## src/rtl/irq_gate_if.sv

```systemverilog
// Signal bundle between the interrupt gate and its core-side user.
// The slave modport is the gate itself; the master modport is the core/test side.
interface irq_gate_if #(
  parameter int N_SRC = 4,
  parameter int ID_W  = 2
) ();
  logic [N_SRC-1:0] src_i;
  logic [N_SRC-1:0] mask_i;
  logic             ack_i;
  logic             eoi_i;
  logic             interrupter;
  logic [ID_W-1:0]  irq_id;
  logic [N_SRC-1:0] pending_o;
  logic             busy;

  modport master (
    output src_i, mask_i, ack_i, eoi_i,
    input  interrupter, irq_id, pending_o, busy
  );

  modport slave (
    input  src_i, mask_i, ack_i, eoi_i,
    output interrupter, irq_id, pending_o, busy
  );
endinterface

```

## src/rtl/irq_gate.sv

```systemverilog
// Interrupt front-end: synchronises and edge-captures external requests, picks a
// fixed-priority winner and holds one non-nesting request until ack, then until eoi.
module irq_gate #(
  parameter int N_SRC       = 4,
  parameter int ID_W        = 2,
  parameter int ACK_TIMEOUT = 64
) (
  input  logic      clk,
  input  logic      rst,
  irq_gate_if.slave bus
);

  localparam int CNT_W = (ACK_TIMEOUT > 1) ? $clog2(ACK_TIMEOUT) : 1;
  localparam logic [CNT_W-1:0] CNT_LAST =
    (ACK_TIMEOUT > 0) ? CNT_W'(ACK_TIMEOUT - 1) : {CNT_W{1'b1}};

  typedef enum logic [1:0] {
    IDLE    = 2'd0,
    REQ     = 2'd1,
    SERVICE = 2'd2
  } state_t;

  state_t           state_q, state_d;
  logic [N_SRC-1:0] s1_q, s2_q, s3_q;
  logic [N_SRC-1:0] pending_q, pending_d;
  logic [N_SRC-1:0] rise;
  logic [N_SRC-1:0] req_vec;
  logic [N_SRC-1:0] clr_vec;
  logic [ID_W-1:0]  irq_id_q, irq_id_d;
  logic [ID_W-1:0]  winner;
  logic             interrupter_q, interrupter_d;
  logic [CNT_W-1:0] cnt_q, cnt_d;
  logic             timeout_hit;

  assign rise    = s2_q & ~s3_q;
  // Masked sources keep their pending bit; the mask only gates arbitration.
  assign req_vec = pending_q & bus.mask_i;

  always_comb begin
    winner = '0;
    for (int i = N_SRC - 1; i >= 0; i--) begin
      if (req_vec[i]) winner = ID_W'(i);
    end
  end

  assign timeout_hit = (ACK_TIMEOUT != 0) && (cnt_q == CNT_LAST);

  always_comb begin
    state_d  = state_q;
    irq_id_d = irq_id_q;
    cnt_d    = cnt_q;
    clr_vec  = '0;
    case (state_q)
      IDLE: begin
        if (|req_vec) begin
          irq_id_d = winner;
          cnt_d    = '0;
          state_d  = REQ;
        end
      end
      REQ: begin
        if (bus.ack_i) begin
          for (int i = 0; i < N_SRC; i++) begin
            clr_vec[i] = (irq_id_q == ID_W'(i));
          end
          state_d = SERVICE;
        end else if (timeout_hit) begin
          state_d = IDLE;
        end else if (cnt_q != {CNT_W{1'b1}}) begin
          cnt_d = cnt_q + 1'b1;
        end
      end
      SERVICE: begin
        if (bus.eoi_i) state_d = IDLE;
      end
      default: state_d = IDLE;
    endcase
    // A fresh edge landing together with the ack clear must survive.
    pending_d     = (pending_q & ~clr_vec) | rise;
    interrupter_d = (state_d == REQ);
  end

  always_ff @(posedge clk or negedge rst) begin
    if (!rst) begin
      s1_q          <= '0;
      s2_q          <= '0;
      s3_q          <= '0;
      pending_q     <= '0;
      state_q       <= IDLE;
      irq_id_q      <= '0;
      cnt_q         <= '0;
      interrupter_q <= 1'b0;
    end else begin
      s1_q          <= bus.src_i;
      s2_q          <= s1_q;
      s3_q          <= s2_q;
      pending_q     <= pending_d;
      state_q       <= state_d;
      irq_id_q      <= irq_id_d;
      cnt_q         <= cnt_d;
      interrupter_q <= interrupter_d;
    end
  end

  assign bus.interrupter = interrupter_q;
  assign bus.irq_id      = irq_id_q;
  assign bus.pending_o   = pending_q;
  assign bus.busy        = (state_q == REQ) || (state_q == SERVICE);

endmodule
```

## src/flat_wrapper.sv

```systemverilog
// flat-port wrapper written by rule: the top's interface ports become plain ports
module irq_gate_flat 
#(
  parameter int N_SRC       = 4,
  parameter int ID_W        = 2,
  parameter int ACK_TIMEOUT = 64
)
  (clk, rst, bus_src_i, bus_mask_i, bus_ack_i, bus_eoi_i, bus_interrupter, bus_irq_id, bus_pending_o, bus_busy);
  irq_gate_if #(.N_SRC(N_SRC), .ID_W(ID_W)) bus_i ();
  input  logic clk;
  input  logic rst;
  input wire logic [$bits(bus_i.src_i)-1:0] bus_src_i;
  input wire logic [$bits(bus_i.mask_i)-1:0] bus_mask_i;
  input wire logic [$bits(bus_i.ack_i)-1:0] bus_ack_i;
  input wire logic [$bits(bus_i.eoi_i)-1:0] bus_eoi_i;
  output wire logic [$bits(bus_i.interrupter)-1:0] bus_interrupter;
  output wire logic [$bits(bus_i.irq_id)-1:0] bus_irq_id;
  output wire logic [$bits(bus_i.pending_o)-1:0] bus_pending_o;
  output wire logic [$bits(bus_i.busy)-1:0] bus_busy;
  assign bus_i.src_i = bus_src_i;
  assign bus_i.mask_i = bus_mask_i;
  assign bus_i.ack_i = bus_ack_i;
  assign bus_i.eoi_i = bus_eoi_i;
  assign bus_interrupter = bus_i.interrupter;
  assign bus_irq_id = bus_i.irq_id;
  assign bus_pending_o = bus_i.pending_o;
  assign bus_busy = bus_i.busy;
  irq_gate #(.N_SRC(N_SRC), .ID_W(ID_W), .ACK_TIMEOUT(ACK_TIMEOUT)) u_core (.clk(clk), .rst(rst), .bus(bus_i));
endmodule
```

## config.mk

```make
export PLATFORM = asap7
export DESIGN_NAME = irq_gate_flat
export DESIGN_NICKNAME = d
export VERILOG_FILES = /design/src/rtl/irq_gate_if.sv /design/src/rtl/irq_gate.sv /design/src/flat_wrapper.sv
export SDC_FILE = /design/constraint.sdc
export NUM_CORES = 1
export LEC_CHECK = 0
export BUFFER_PORTS_ARGS = -buffer_cell BUFx2_ASAP7_75t_R
export CAP_MARGIN = 10
export CORE_MARGIN = 1
export CORE_UTILIZATION = 48
export CORNER = TC
export DETAILED_ROUTE_END_ITERATION = 12
export HOLD_SLACK_MARGIN = 5.0
export PLACE_DENSITY_LB_ADDON = 0.1
export SKIP_LAST_GASP = 1
export SYNTH_ARGS = -nofsm -noshare
export SYNTH_HDL_FRONTEND = slang
export SYNTH_SLANG_ARGS = --single-unit
export TNS_END_PERCENT = 10
```

## constraint.sdc

```tcl
# times in ps, capacitances in fF
create_clock -name clk -period 630 [get_ports clk]
set_clock_uncertainty 15 [all_clocks]
set_input_delay 126 -clock clk [delete_from_list [all_inputs] [get_ports clk]]
set_output_delay 126 -clock clk [all_outputs]
set_load 10 [all_outputs]
```

## asap7_excerpts/config.mk

```make
# Excerpt of asap7/config.mk
# The design's config.mk overrides what is set with ?=.
export DONT_USE_CELLS          = *x1p*_ASAP7* *xp*_ASAP7*
export DONT_USE_CELLS          += SDF* ICG*
export IO_PLACER_H             ?= M4
export IO_PLACER_V             ?= M5
export MIN_ROUTING_LAYER       ?= M2
export MIN_CLK_ROUTING_LAYER   ?= M4
export MAX_ROUTING_LAYER       ?= M7
```

## asap7_excerpts/tech.lef

```lef
# Excerpt of asap7/lef/asap7_tech_1x_201209.lef
LAYER M2
  TYPE ROUTING ;
  DIRECTION HORIZONTAL ;
  WIDTH 0.018 ;
  PITCH 0.045 0.036 ;
END M2
LAYER M3
  TYPE ROUTING ;
  DIRECTION VERTICAL ;
  PITCH 0.036 ;
  WIDTH 0.018 ;
END M3
LAYER M4
  TYPE ROUTING ;
  DIRECTION HORIZONTAL ;
  PITCH 0.048 ;
  WIDTH 0.024 ;
END M4
LAYER M5
  TYPE ROUTING ;
  DIRECTION VERTICAL ;
  PITCH 0.048 ;
  WIDTH 0.024 ;
END M5
LAYER M6
  TYPE ROUTING ;
  DIRECTION HORIZONTAL ;
  PITCH 0.064 ;
  WIDTH 0.032 ;
END M6
LAYER M7
  TYPE ROUTING ;
  DIRECTION VERTICAL ;
  PITCH 0.064 ;
  WIDTH 0.032 ;
  TYPE ROUTING ;
  DIRECTION VERTICAL ;
END M7
# Excerpt of asap7/lef/asap7sc7p5t_28_R_1x_220121a.lef
SITE asap7sc7p5t
  CLASS CORE ;
  SIZE 0.054 BY 0.270 ;
END asap7sc7p5t
```

## asap7_excerpts/setRC.tcl

```tcl
# Excerpt of asap7/setRC.tcl
# kohm/um and fF/um, for estimates until the routed wires are extracted.
set_layer_rc -layer M2 -resistance 4.62311E-02 -capacitance 1.84542E-01
set_layer_rc -layer M3 -resistance 3.63251E-02 -capacitance 1.53955E-01
set_layer_rc -layer M4 -resistance 2.03083E-02 -capacitance 1.89434E-01
set_layer_rc -layer M5 -resistance 1.93005E-02 -capacitance 1.71593E-01
set_layer_rc -layer M6 -resistance 1.18619E-02 -capacitance 1.76146E-01
set_layer_rc -layer M7 -resistance 1.25311E-02 -capacitance 1.47030E-01
set_wire_rc -signal -resistance 3.23151E-02 -capacitance 1.73323E-01
set_wire_rc -clock -resistance 5.13971E-02 -capacitance 1.44549E-01
```

## asap7_excerpts/cells.lib

```liberty
/* Excerpt of the cell library that the flow read, with its values unchanged. Cells: for some kinds
   of gate, the type with the most total area after synthesis of the first run. Some cells of the
   worst setup path after layout of the first run are included. Some of that path's arcs have their
   delay table, with only the index points near the path's slews and loads. Of an arc's conditions,
   only those that set its delay on the path are kept. Units and nominal conditions, the same in
   each file, are given once. Everything else is left out. */
/* asap7/lib/NLDM/asap7sc7p5t_AO_RVT_TT_nldm_211120.lib.gz */
library (asap7sc7p5t_AO_RVT_TT_nldm_211120) {
  delay_model : table_lookup;
  capacitive_load_unit (1,ff);
  leakage_power_unit : "1pW";
  time_unit : "1ps";
  voltage_unit : "1V";
  input_threshold_pct_fall : 50;
  input_threshold_pct_rise : 50;
  nom_temperature : 25;
  nom_voltage : 0.7;
  output_threshold_pct_fall : 50;
  output_threshold_pct_rise : 50;
  slew_lower_threshold_pct_fall : 10;
  slew_lower_threshold_pct_rise : 10;
  slew_upper_threshold_pct_fall : 90;
  slew_upper_threshold_pct_rise : 90;
  operating_conditions (PVT_0P7V_25C) {
    process : 1;
    temperature : 25;
    voltage : 0.7;
  }
  cell (AO32x1_ASAP7_75t_R) {
    area : 0.11664;
    leakage_power () {
      value : 118.948;
    }
    pin (Y) {
      direction : output;
      function : "(A1 * A2 * A3) + (B1 * B2)";
      max_capacitance : 46.08;
    }
    pin (A1) {
      direction : input;
      capacitance : 0.502399;
    }
    pin (A2) {
      direction : input;
      capacitance : 0.416872;
    }
    pin (A3) {
      direction : input;
      capacitance : 0.465327;
    }
    pin (B1) {
      direction : input;
      capacitance : 0.443051;
    }
    pin (B2) {
      direction : input;
      capacitance : 0.401133;
    }
  }
}
/* asap7/lib/NLDM/asap7sc7p5t_INVBUF_RVT_TT_nldm_220122.lib.gz */
library (asap7sc7p5t_INVBUF_RVT_TT_nldm_211120) {
  lu_table_template (delay_template_7x7_x1) {
    variable_1 : input_net_transition;
    variable_2 : total_output_net_capacitance;
  }
  cell (BUFx2_ASAP7_75t_R) {
    area : 0.0729;
    pin (Y) {
      direction : output;
      function : "A";
      max_capacitance : 92.16;
      timing () {
        related_pin : "A";
        timing_sense : positive_unate;
        timing_type : combinational;
        cell_rise (delay_template_7x7_x1) {
          index_1 ("10, 20");
          index_2 ("5.76, 11.52, 23.04");
          values ( \
            "28.3809, 39.8884, 62.7182", \
            "31.5351, 43.0399, 65.9169" \
          );
        }
      }
    }
    pin (A) {
      direction : input;
      capacitance : 0.534279;
    }
  }
  cell (INVx1_ASAP7_75t_R) {
    area : 0.04374;
    leakage_power () {
      value : 51.1588;
    }
    pin (Y) {
      direction : output;
      function : "!A";
      max_capacitance : 46.08;
    }
    pin (A) {
      direction : input;
      capacitance : 0.619928;
    }
  }
}
/* asap7/lib/NLDM/asap7sc7p5t_SEQ_RVT_TT_nldm_220123.lib */
library (asap7sc7p5t_SEQ_RVT_TT_nldm_220123) {
  lu_table_template (delay_template_7x7) {
    variable_1 : input_net_transition;
    variable_2 : total_output_net_capacitance;
  }
  cell (DFFASRHQNx1_ASAP7_75t_R) {
    area : 0.37908;
    leakage_power () {
      value : 288.555;
    }
    pin (QN) {
      direction : output;
      function : "IQN";
      max_capacitance : 46.08;
      timing () {
        related_pin : "CLK";
        timing_sense : non_unate;
        timing_type : rising_edge;
        cell_fall (delay_template_7x7) {
          index_1 ("20, 40, 80");
          index_2 ("2.88, 5.76, 11.52");
          values ( \
            "72.3062, 85.7377, 107.359", \
            "77.9739, 91.4094, 113.046", \
            "86.1947, 99.6339, 121.274" \
          );
        }
      }
    }
    pin (CLK) {
      direction : input;
      capacitance : 0.462899;
    }
    pin (D) {
      direction : input;
      capacitance : 0.561679;
    }
    pin (RESETN) {
      direction : input;
      capacitance : 0.73979;
    }
    pin (SETN) {
      direction : input;
      capacitance : 1.07945;
    }
    ff (IQN,IQNN) {
      clear : "!SETN";
      clocked_on : "CLK";
      next_state : "!D";
      preset : "!RESETN";
    }
  }
}
/* asap7/lib/NLDM/asap7sc7p5t_SIMPLE_RVT_TT_nldm_211120.lib.gz */
library (asap7sc7p5t_SIMPLE_RVT_TT_nldm_211120) {
  lu_table_template (delay_template_7x7_x1) {
    variable_1 : input_net_transition;
    variable_2 : total_output_net_capacitance;
  }
  cell (NAND2x1_ASAP7_75t_R) {
    area : 0.08748;
    leakage_power () {
      value : 91.2355;
    }
    pin (Y) {
      direction : output;
      function : "(!A) + (!B)";
      max_capacitance : 46.08;
    }
    pin (A) {
      direction : input;
      capacitance : 0.990183;
    }
    pin (B) {
      direction : input;
      capacitance : 0.990331;
    }
  }
  cell (OR3x1_ASAP7_75t_R) {
    area : 0.08748;
    leakage_power () {
      value : 98.7865;
    }
    pin (Y) {
      direction : output;
      function : "(A) + (B) + (C)";
      max_capacitance : 46.08;
    }
    pin (A) {
      direction : input;
      capacitance : 0.591509;
    }
    pin (B) {
      direction : input;
      capacitance : 0.553062;
    }
    pin (C) {
      direction : input;
      capacitance : 0.553348;
    }
  }
  cell (XOR2x2_ASAP7_75t_R) {
    area : 0.16038;
    pin (Y) {
      direction : output;
      function : "(A * !B) + (!A * B)";
      max_capacitance : 92.16;
      timing () {
        related_pin : "B";
        timing_sense : negative_unate;
        timing_type : combinational;
        when : "A";
        cell_rise (delay_template_7x7_x1) {
          index_1 ("20, 40, 80");
          index_2 ("1.44, 2.88");
          values ( \
            "37.7394, 41.5295", \
            "43.6157, 47.4716", \
            "52.0016, 55.7896" \
          );
        }
      }
    }
    pin (A) {
      direction : input;
      capacitance : 0.920837;
    }
    pin (B) {
      direction : input;
      capacitance : 0.972031;
    }
  }
}
```

# --- Use of the excerpt's cells after synthesis of the first run ---
synth_cells_by_type:
  columns: ["cell_type", "count", "area_um2"]
  rows:
  - ["DFFASRHQNx1", 26, 9.856]
  - ["INVx1", 19, 0.831]
  - ["NAND2x1", 6, 0.525]
  - ["AO32x1", 4, 0.467]
  - ["OR3x1", 5, 0.437]
  - ["XOR2x2", 1, 0.160]
  - ["BUFx2", 1, 0.073]
  - ["types not in the excerpt (21)", 40, 4.359]
  - ["all cells", 102, 16.709]

# --- Worst setup path after layout of the first run, arc by arc ---
# Loads are pin plus wire capacitance. Wire resistance can move a delay away from a plain table lookup.
layout_launch:
  path_kind: "reg-to-output"
  launch_clk_at_ps: 49.5
layout_path_arcs:
  columns: ["cell_type", "pins", "edge_in_out", "wire_delay_in_ps", "in_slew_ps", "fanout", "load_cap_fF", "arc_delay_ps"]
  rows:
  - ["DFFASRHQNx1", "CLK->QN", "rise->fall", 0.0, 42.3, 8, 6.07, 92.8]
  - ["XOR2x2", "B->Y", "fall->rise", 0.3, 60.1, 1, 0.62, 45.7]
  - ["BUFx2", "A->Y", "rise->rise", 0.1, 10.1, 1, 10.14, 36.7]
layout_path_end:
  arrival_time_ps: 225.8
  t_required_ps: 489.0
  slack_ps: 263.2

==> impl_metrics.csv, run 1 <==
group,metric,value,unit
drt,wl,242,um
clock_network,root_buffer,"BUFx2",
floorplan,fp-row-count,21,
sta,min_period,367,ps
worst_hold_path,min-delay-start,"u_core.s1_q[0]",
critical_path,cp-end-kind,"output pin",
placement,placed_cell_area,20.3,um2
logic_synthesis,yosysUniqueCellTypes,28,
logic_synthesis,synth_top_area_cell,"DFFASRHQNx1",
logic_synthesis,synthCells,102,
sta,grt_setup_unrepaired,"false",
floorplan,ioPinCount,20,
sta,final.period_utilization,0.582,
sta,slew_headroom,0.661,
layout,num_antenna_cells,0,
clock_network,ctsResizeCount,0,
run,maxCapViolCount,0,
power,total_power,180,uW
clock_network,max-clock-path-buffers,2,
drt,viasPerCell,5.49,
critical_path,worst_ep_required_time,489,ps
clock_network,cts_tree,"built",
logic_synthesis,syn_area,16.7,um2
placement,dp_cells,187,
logic_synthesis,syn_avg_cell_area,0.164,um2
drt,wl_per_cell,1.27,um
sta,maxSlewViolCount,0,
placement,portBuffers,19,
clock_network,clk_latency,50,ps
critical_path,critPathKind,"flop to output pin",
global_routing,first_global_vias,1003,
critical_path,path_max_fanout,8,
logic_synthesis,synth_top_cell_area_share,0.590,
sta,worstMarginPinSlew,108,ps
drt,drc,0,
critical_path,worst_r2r_path_depth,5,
logic_synthesis,seq_area_frac_synth,0.590,
clock_network,numCtsBuffers,3,
drt,first_iter_violations,26,
layout,fill_cells,191,
logic_synthesis,yosysWarnings,1,
critical_path,r2r_end,"u_core.cnt_q[2]",
clock_network,cts_max_level,1,
global_routing,grt_max_degree,27,
outcome,run_status,"complete, no violations",
power,power-per-cell-area,8750,nW/um2
global_routing,gr-total-overflow,0,
clock_network,numClockSinks,26,
global_routing,grtUsageTotal,0.0515,
floorplan,core_area,33.1,um2
layout,area_growth,23.5,%
layout,final_cells,191,
critical_path,r2r_setup_slack,361,ps
floorplan,start_util,0.505,
critical_path,r2r_start,"u_core.cnt_q[0]",
worst_hold_path,hold_end,"u_core.s2_q[0]",
floorplan,fp.dieH,7.90,um
placement,gp_congestion,0.478,
sta,fmax,2.73,GHz
floorplan,fp.dieW,7.90,um
clock_network,ctsHoldBuffers,0,
layout,stdcell_area,20.6,um2
worst_hold_path,min_path_cells,1,
power,irDropWorstVdd,0.00702,V
drt,drt-pass1-iter-count,4,
sta,hold_viol,0,
sta,setup_tns,0,ps
drt,antenna_left,0,
layout,finalNetCount,162,
drt,vias,1048,
layout,layout-drive-gt1-share,0.295,
critical_path,cp.arrival,226,ps
power,p_leak,0.0118,uW
global_routing,grt_pass1_wl,402,um
clock_network,post-cts-setup-buffers,0,
sta,setup_viol,0,
floorplan,die_area,62.4,um2
placement,place_hpwl,197,um
layout,fin_util,0.624,
critical_path,startpoint_type,"flop",
logic_synthesis,yosys-top-cells-area,"DFFASRHQNx1 (59%), INVx1 (5.0%), NAND2x1 (3.1%), AO32x1 (2.8%), OR3x1 (2.6%)",
worst_hold_path,hold_class,"flop to flop",
logic_synthesis,ys_seq_elements,26,
clock_network,path_clk_slew,42,ps
-- registers in the layout, indices dropped and copies added (netlist names) --
| register | count |
|---|---|
| u_core.bus.irq_id | 2 |
| u_core.state_q | 1 |
| u_core.cnt_q | 6 |
| u_core.s1_q | 4 |
| u_core.bus.pending_o | 4 |
| u_core.s3_q | 4 |
| u_core.s2_q | 4 |
| u_core.bus.interrupter | 1 |
-- cell usage in the layout (no fill, tap or decap), drive strengths merged --
cell type / instances
DFFASRHQN: 26
TIEHI: 26
INV: 25
BUF: 22
NAND2: 6
OR3: 6
AO21: 6
AO22: 5
AND3: 4
AO32: 4
AND2: 3
NOR2: 2
AOI22: 2
OAI21: 2
AOI21: 2
NOR3: 2
AND4: 1
OR4: 1
XOR2: 1
OA211: 1
AO221: 1
OA21: 1
-- Yosys cell counts --
library cell,n
AND2x2,2
AND2x4,1
AND3x1,4
AND4x1,1
AO21x1,2
AO21x2,4
AO221x2,1
AO22x1,3
AO22x2,2
AO32x1,4
AOI21x1,2
AOI22x1,2
BUFx2,1
DFFASRHQNx1,26
INVx1,19
INVx2,5
NAND2x1,6
NOR2x1,2
NOR3x1,1
NOR3x2,1
OA211x2,1
OA21x2,1
OAI21x1,2
OR3x1,5
OR3x2,1
OR4x2,1
TIEHIx1,1
XOR2x2,1
-- worst max path at each step --
stage,start,depth (start not counted),to
4_1_cts,u_core.state_q[1],2,bus_busy
2_1_floorplan,u_core.state_q[1],2,bus_busy
5_1_grt,u_core.state_q[1],2,bus_busy
3_3_place_gp,u_core.state_q[1],2,bus_busy
6_report,u_core.state_q[1],2,bus_busy
3_5_place_dp,u_core.state_q[1],2,bus_busy
-- stage by stage --
step	hold WS [ps]	worst slack, ps
floorplan	31.6	351
global placement	31.8	327
detailed placement	32.4	325
CTS	27.0	262
global route	30.4	257
finish	26.9	263
-- power by group --
part / internal [uW] / switching, uW / total (uW) / leakage, uW
Combinational: 32.7 / 62.6 / 95.2 / 0.00702
Sequential: 54.1 / 11.0 / 65.2 / 0.00454
Clock: 5.65 / 14.4 / 20.0 / 0.000281
Total: 92.5 / 88.0 / 180 / 0.0118
-- kinds of logic after synthesis --
| group | after synthesis | share of synthesized area |
|---|---|---|
| compound gates | 24 | 0.172 |
| other cells | 1 | 0.00262 |
| flops | 26 | 0.590 |
| simple gates | 25 | 0.154 |
| xor+xnor | 1 | 0.00960 |
| buf+inv | 25 | 0.0716 |
-- cell type report --
class	count	area, um2	share of cell area
flip-flops and latches	26	9.86	0.478
multi-input cells	50	5.61	0.272
repair buffers	19	1.39	0.0671
well taps	42	1.22	0.0594
tie cells	26	1.14	0.0551
inverters	24	1.12	0.0544
clock buffers	3	0.219	0.0106
clock inverters	1	0.0729	0.00353
-- per-layer routing --
metal / vias to the layer above / wire length (um) / share of wire / GRT usage
M7: - / 0 / 0 / 0
M6: 0 / 0 / 0 / 0
M5: 0 / 7 / 0.029 / 0.0179
M4: 10 / 26 / 0.11 / 0.0241
M3: 52 / 116 / 0.48 / 0.103
M2: 582 / 92 / 0.38 / 0.110
M1: 404 / - / - / -
-- critical path, stage by stage (launching register included) --
cell and delay, ps:
DFFASRHQNx1 93, XOR2x2 46, BUFx2 37
Note: power is estimated with default switching activity, not from simulation.
==> inputs of run 2 (changes only) <==
Clock period 630 ps to 381 ps, I/O delays scaled along.
==> run 2 against run 1 <==
  * Sequential power rose by 66%
  * Routed wire length rose by 6.2%
  * Die area did not move
  * Sequential cell count did not move
  * Largest power group unchanged
==> impl_metrics.csv, run 2 (synthesis results as in run 1) <==
group,metric,value,unit
clock_network,clk_latency,50,ps
floorplan,start_util,0.505,
power,p_leak,0.0121,uW
layout,regMostFlops,"u_core.cnt_q",
sta,setup_viol,0,
drt,drc,0,
clock_network,ctsHoldBuffers,4,
clock_network,max-clock-path-buffers,2,
global_routing,grt_max_degree,27,
layout,num_antenna_cells,0,
critical_path,startpoint_type,"flop",
global_routing,grtUsageTotal,0.0578,
global_routing,first_global_vias,1079,
global_routing,gr-total-overflow,0,
sta,fmax,3.13,GHz
clock_network,root_buffer,"BUFx2",
critical_path,r2r_setup_slack,113,ps
placement,place_hpwl,198,um
sta,final.period_utilization,0.840,
placement,gp_congestion,0.483,
power,irDropWorstVdd,0.00872,V
power,power-per-cell-area,14300,nW/um2
drt,viasPerCell,5.44,
drt,antenna_left,0,
critical_path,path_max_fanout,8,
drt,drt-pass1-iter-count,4,
floorplan,fp-row-count,21,
sta,worstMarginPinSlew,114,ps
global_routing,grt_pass1_wl,453,um
floorplan,ioPinCount,20,
power,total_power,300,uW
floorplan,fp.dieH,7.90,um
placement,portBuffers,19,
floorplan,die_area,62.4,um2
drt,first_iter_violations,24,
run,maxCapViolCount,0,
critical_path,r2r_end,"u_core.cnt_q[2]",
critical_path,critPathKind,"flop to output pin",
drt,wl_per_cell,1.32,um
clock_network,post-cts-setup-buffers,0,
clock_network,ctsResizeCount,0,
layout,area_growth,25.2,%
sta,grt_setup_unrepaired,"false",
sta,hold_viol,0,
clock_network,numCtsBuffers,3,
sta,slew_headroom,0.643,
critical_path,cp.arrival,229,ps
critical_path,r2r_start,"u_core.cnt_q[0]",
sta,setup_tns,0,ps
critical_path,worst_ep_required_time,290,ps
critical_path,cp-end-kind,"output pin",
critical_path,worst_r2r_path_depth,5,
layout,final_cell_mix,"BUFx2 (26), DFFASRHQNx1 (26), TIEHIx1 (26)",
layout,finalNetCount,166,
floorplan,fp.dieW,7.90,um
worst_hold_path,hold_class,"input pin to asynchronous set/reset pin",
layout,fill_cells,192,
clock_network,cts_max_level,1,
clock_network,numClockSinks,26,
clock_network,cts_tree,"built",
drt,vias,1061,
layout,largest_register_ffs,6,
clock_network,path_clk_slew,44,ps
sta,min_period,320,ps
floorplan,core_area,33.1,um2
outcome,run_status,"complete, no violations",
drt,wl,257,um
sta,maxSlewViolCount,0,
layout,layout-drive-gt1-share,0.314,
[run 2: cell types whose count changed in the layout (fill, tap and decap cells not counted)]
cell	before	now
BUFx2	22	26
[run 2: cell type report]
cell class	count	area, um2	share of cell area
repair buffers	23	1.68	0.0801
well taps	42	1.22	0.0585
clock inverters	1	0.0729	0.00348
tie cells	26	1.14	0.0544
inverters	24	1.12	0.0537
clock buffers	3	0.219	0.0105
flip-flops and latches	26	9.86	0.471
multi-input cells	50	5.61	0.268
[run 2: routing by layer]
layer | vias up | global-route usage | wire (um)
M2 | 573 | 0.131 | 102
M6 | 0 | 0 | 0
M4 | 10 | 0.0207 | 24
M5 | 0 | 0.0186 | 7
M3 | 66 | 0.114 | 122
M7 | - | 0 | 0
M1 | 412 | - | -
[run 2: where the power goes]
part           internal, uW  switching, uW
combinational          54.5            104
sequential             89.5           18.6
clock                  9.35           24.2
[run 2: worst max-delay path, cell delays in order, from the launching register on]
cell and delay [ps]:
DFFASRHQNx1 95, XOR2x2 46, BUFx2 37
[run 2: worst max path at each step]
stage                           start              end  depth (start not counted)
floorplan             u_core.cnt_q[0]  u_core.cnt_q[2]                          5
global placement      u_core.cnt_q[0]  u_core.cnt_q[2]                          5
detailed placement    u_core.cnt_q[0]  u_core.cnt_q[2]                          5
CTS                 u_core.state_q[1]         bus_busy                          2
global route        u_core.state_q[1]         bus_busy                          2
finish              u_core.state_q[1]         bus_busy                          2
[run 2: stage by stage]
step | cell area (um2) | hold WS [ps] | cells | setup slack (ps) | utilization
6_report | 20.9 | 17.5 | 195 | 61.1 | 0.633
5_1_grt | 20.9 | 14.5 | 195 | 53.6 | 0.633
4_1_cts | 20.9 | 17.4 | 195 | 59.5 | 0.633
3_5_place_dp | 20.3 | 32.4 | 187 | 117 | 0.615
3_3_place_gp | 20.3 | 31.7 | 187 | 122 | 0.615
2_1_floorplan | 17.8 | 31.6 | 127 | 125 | -
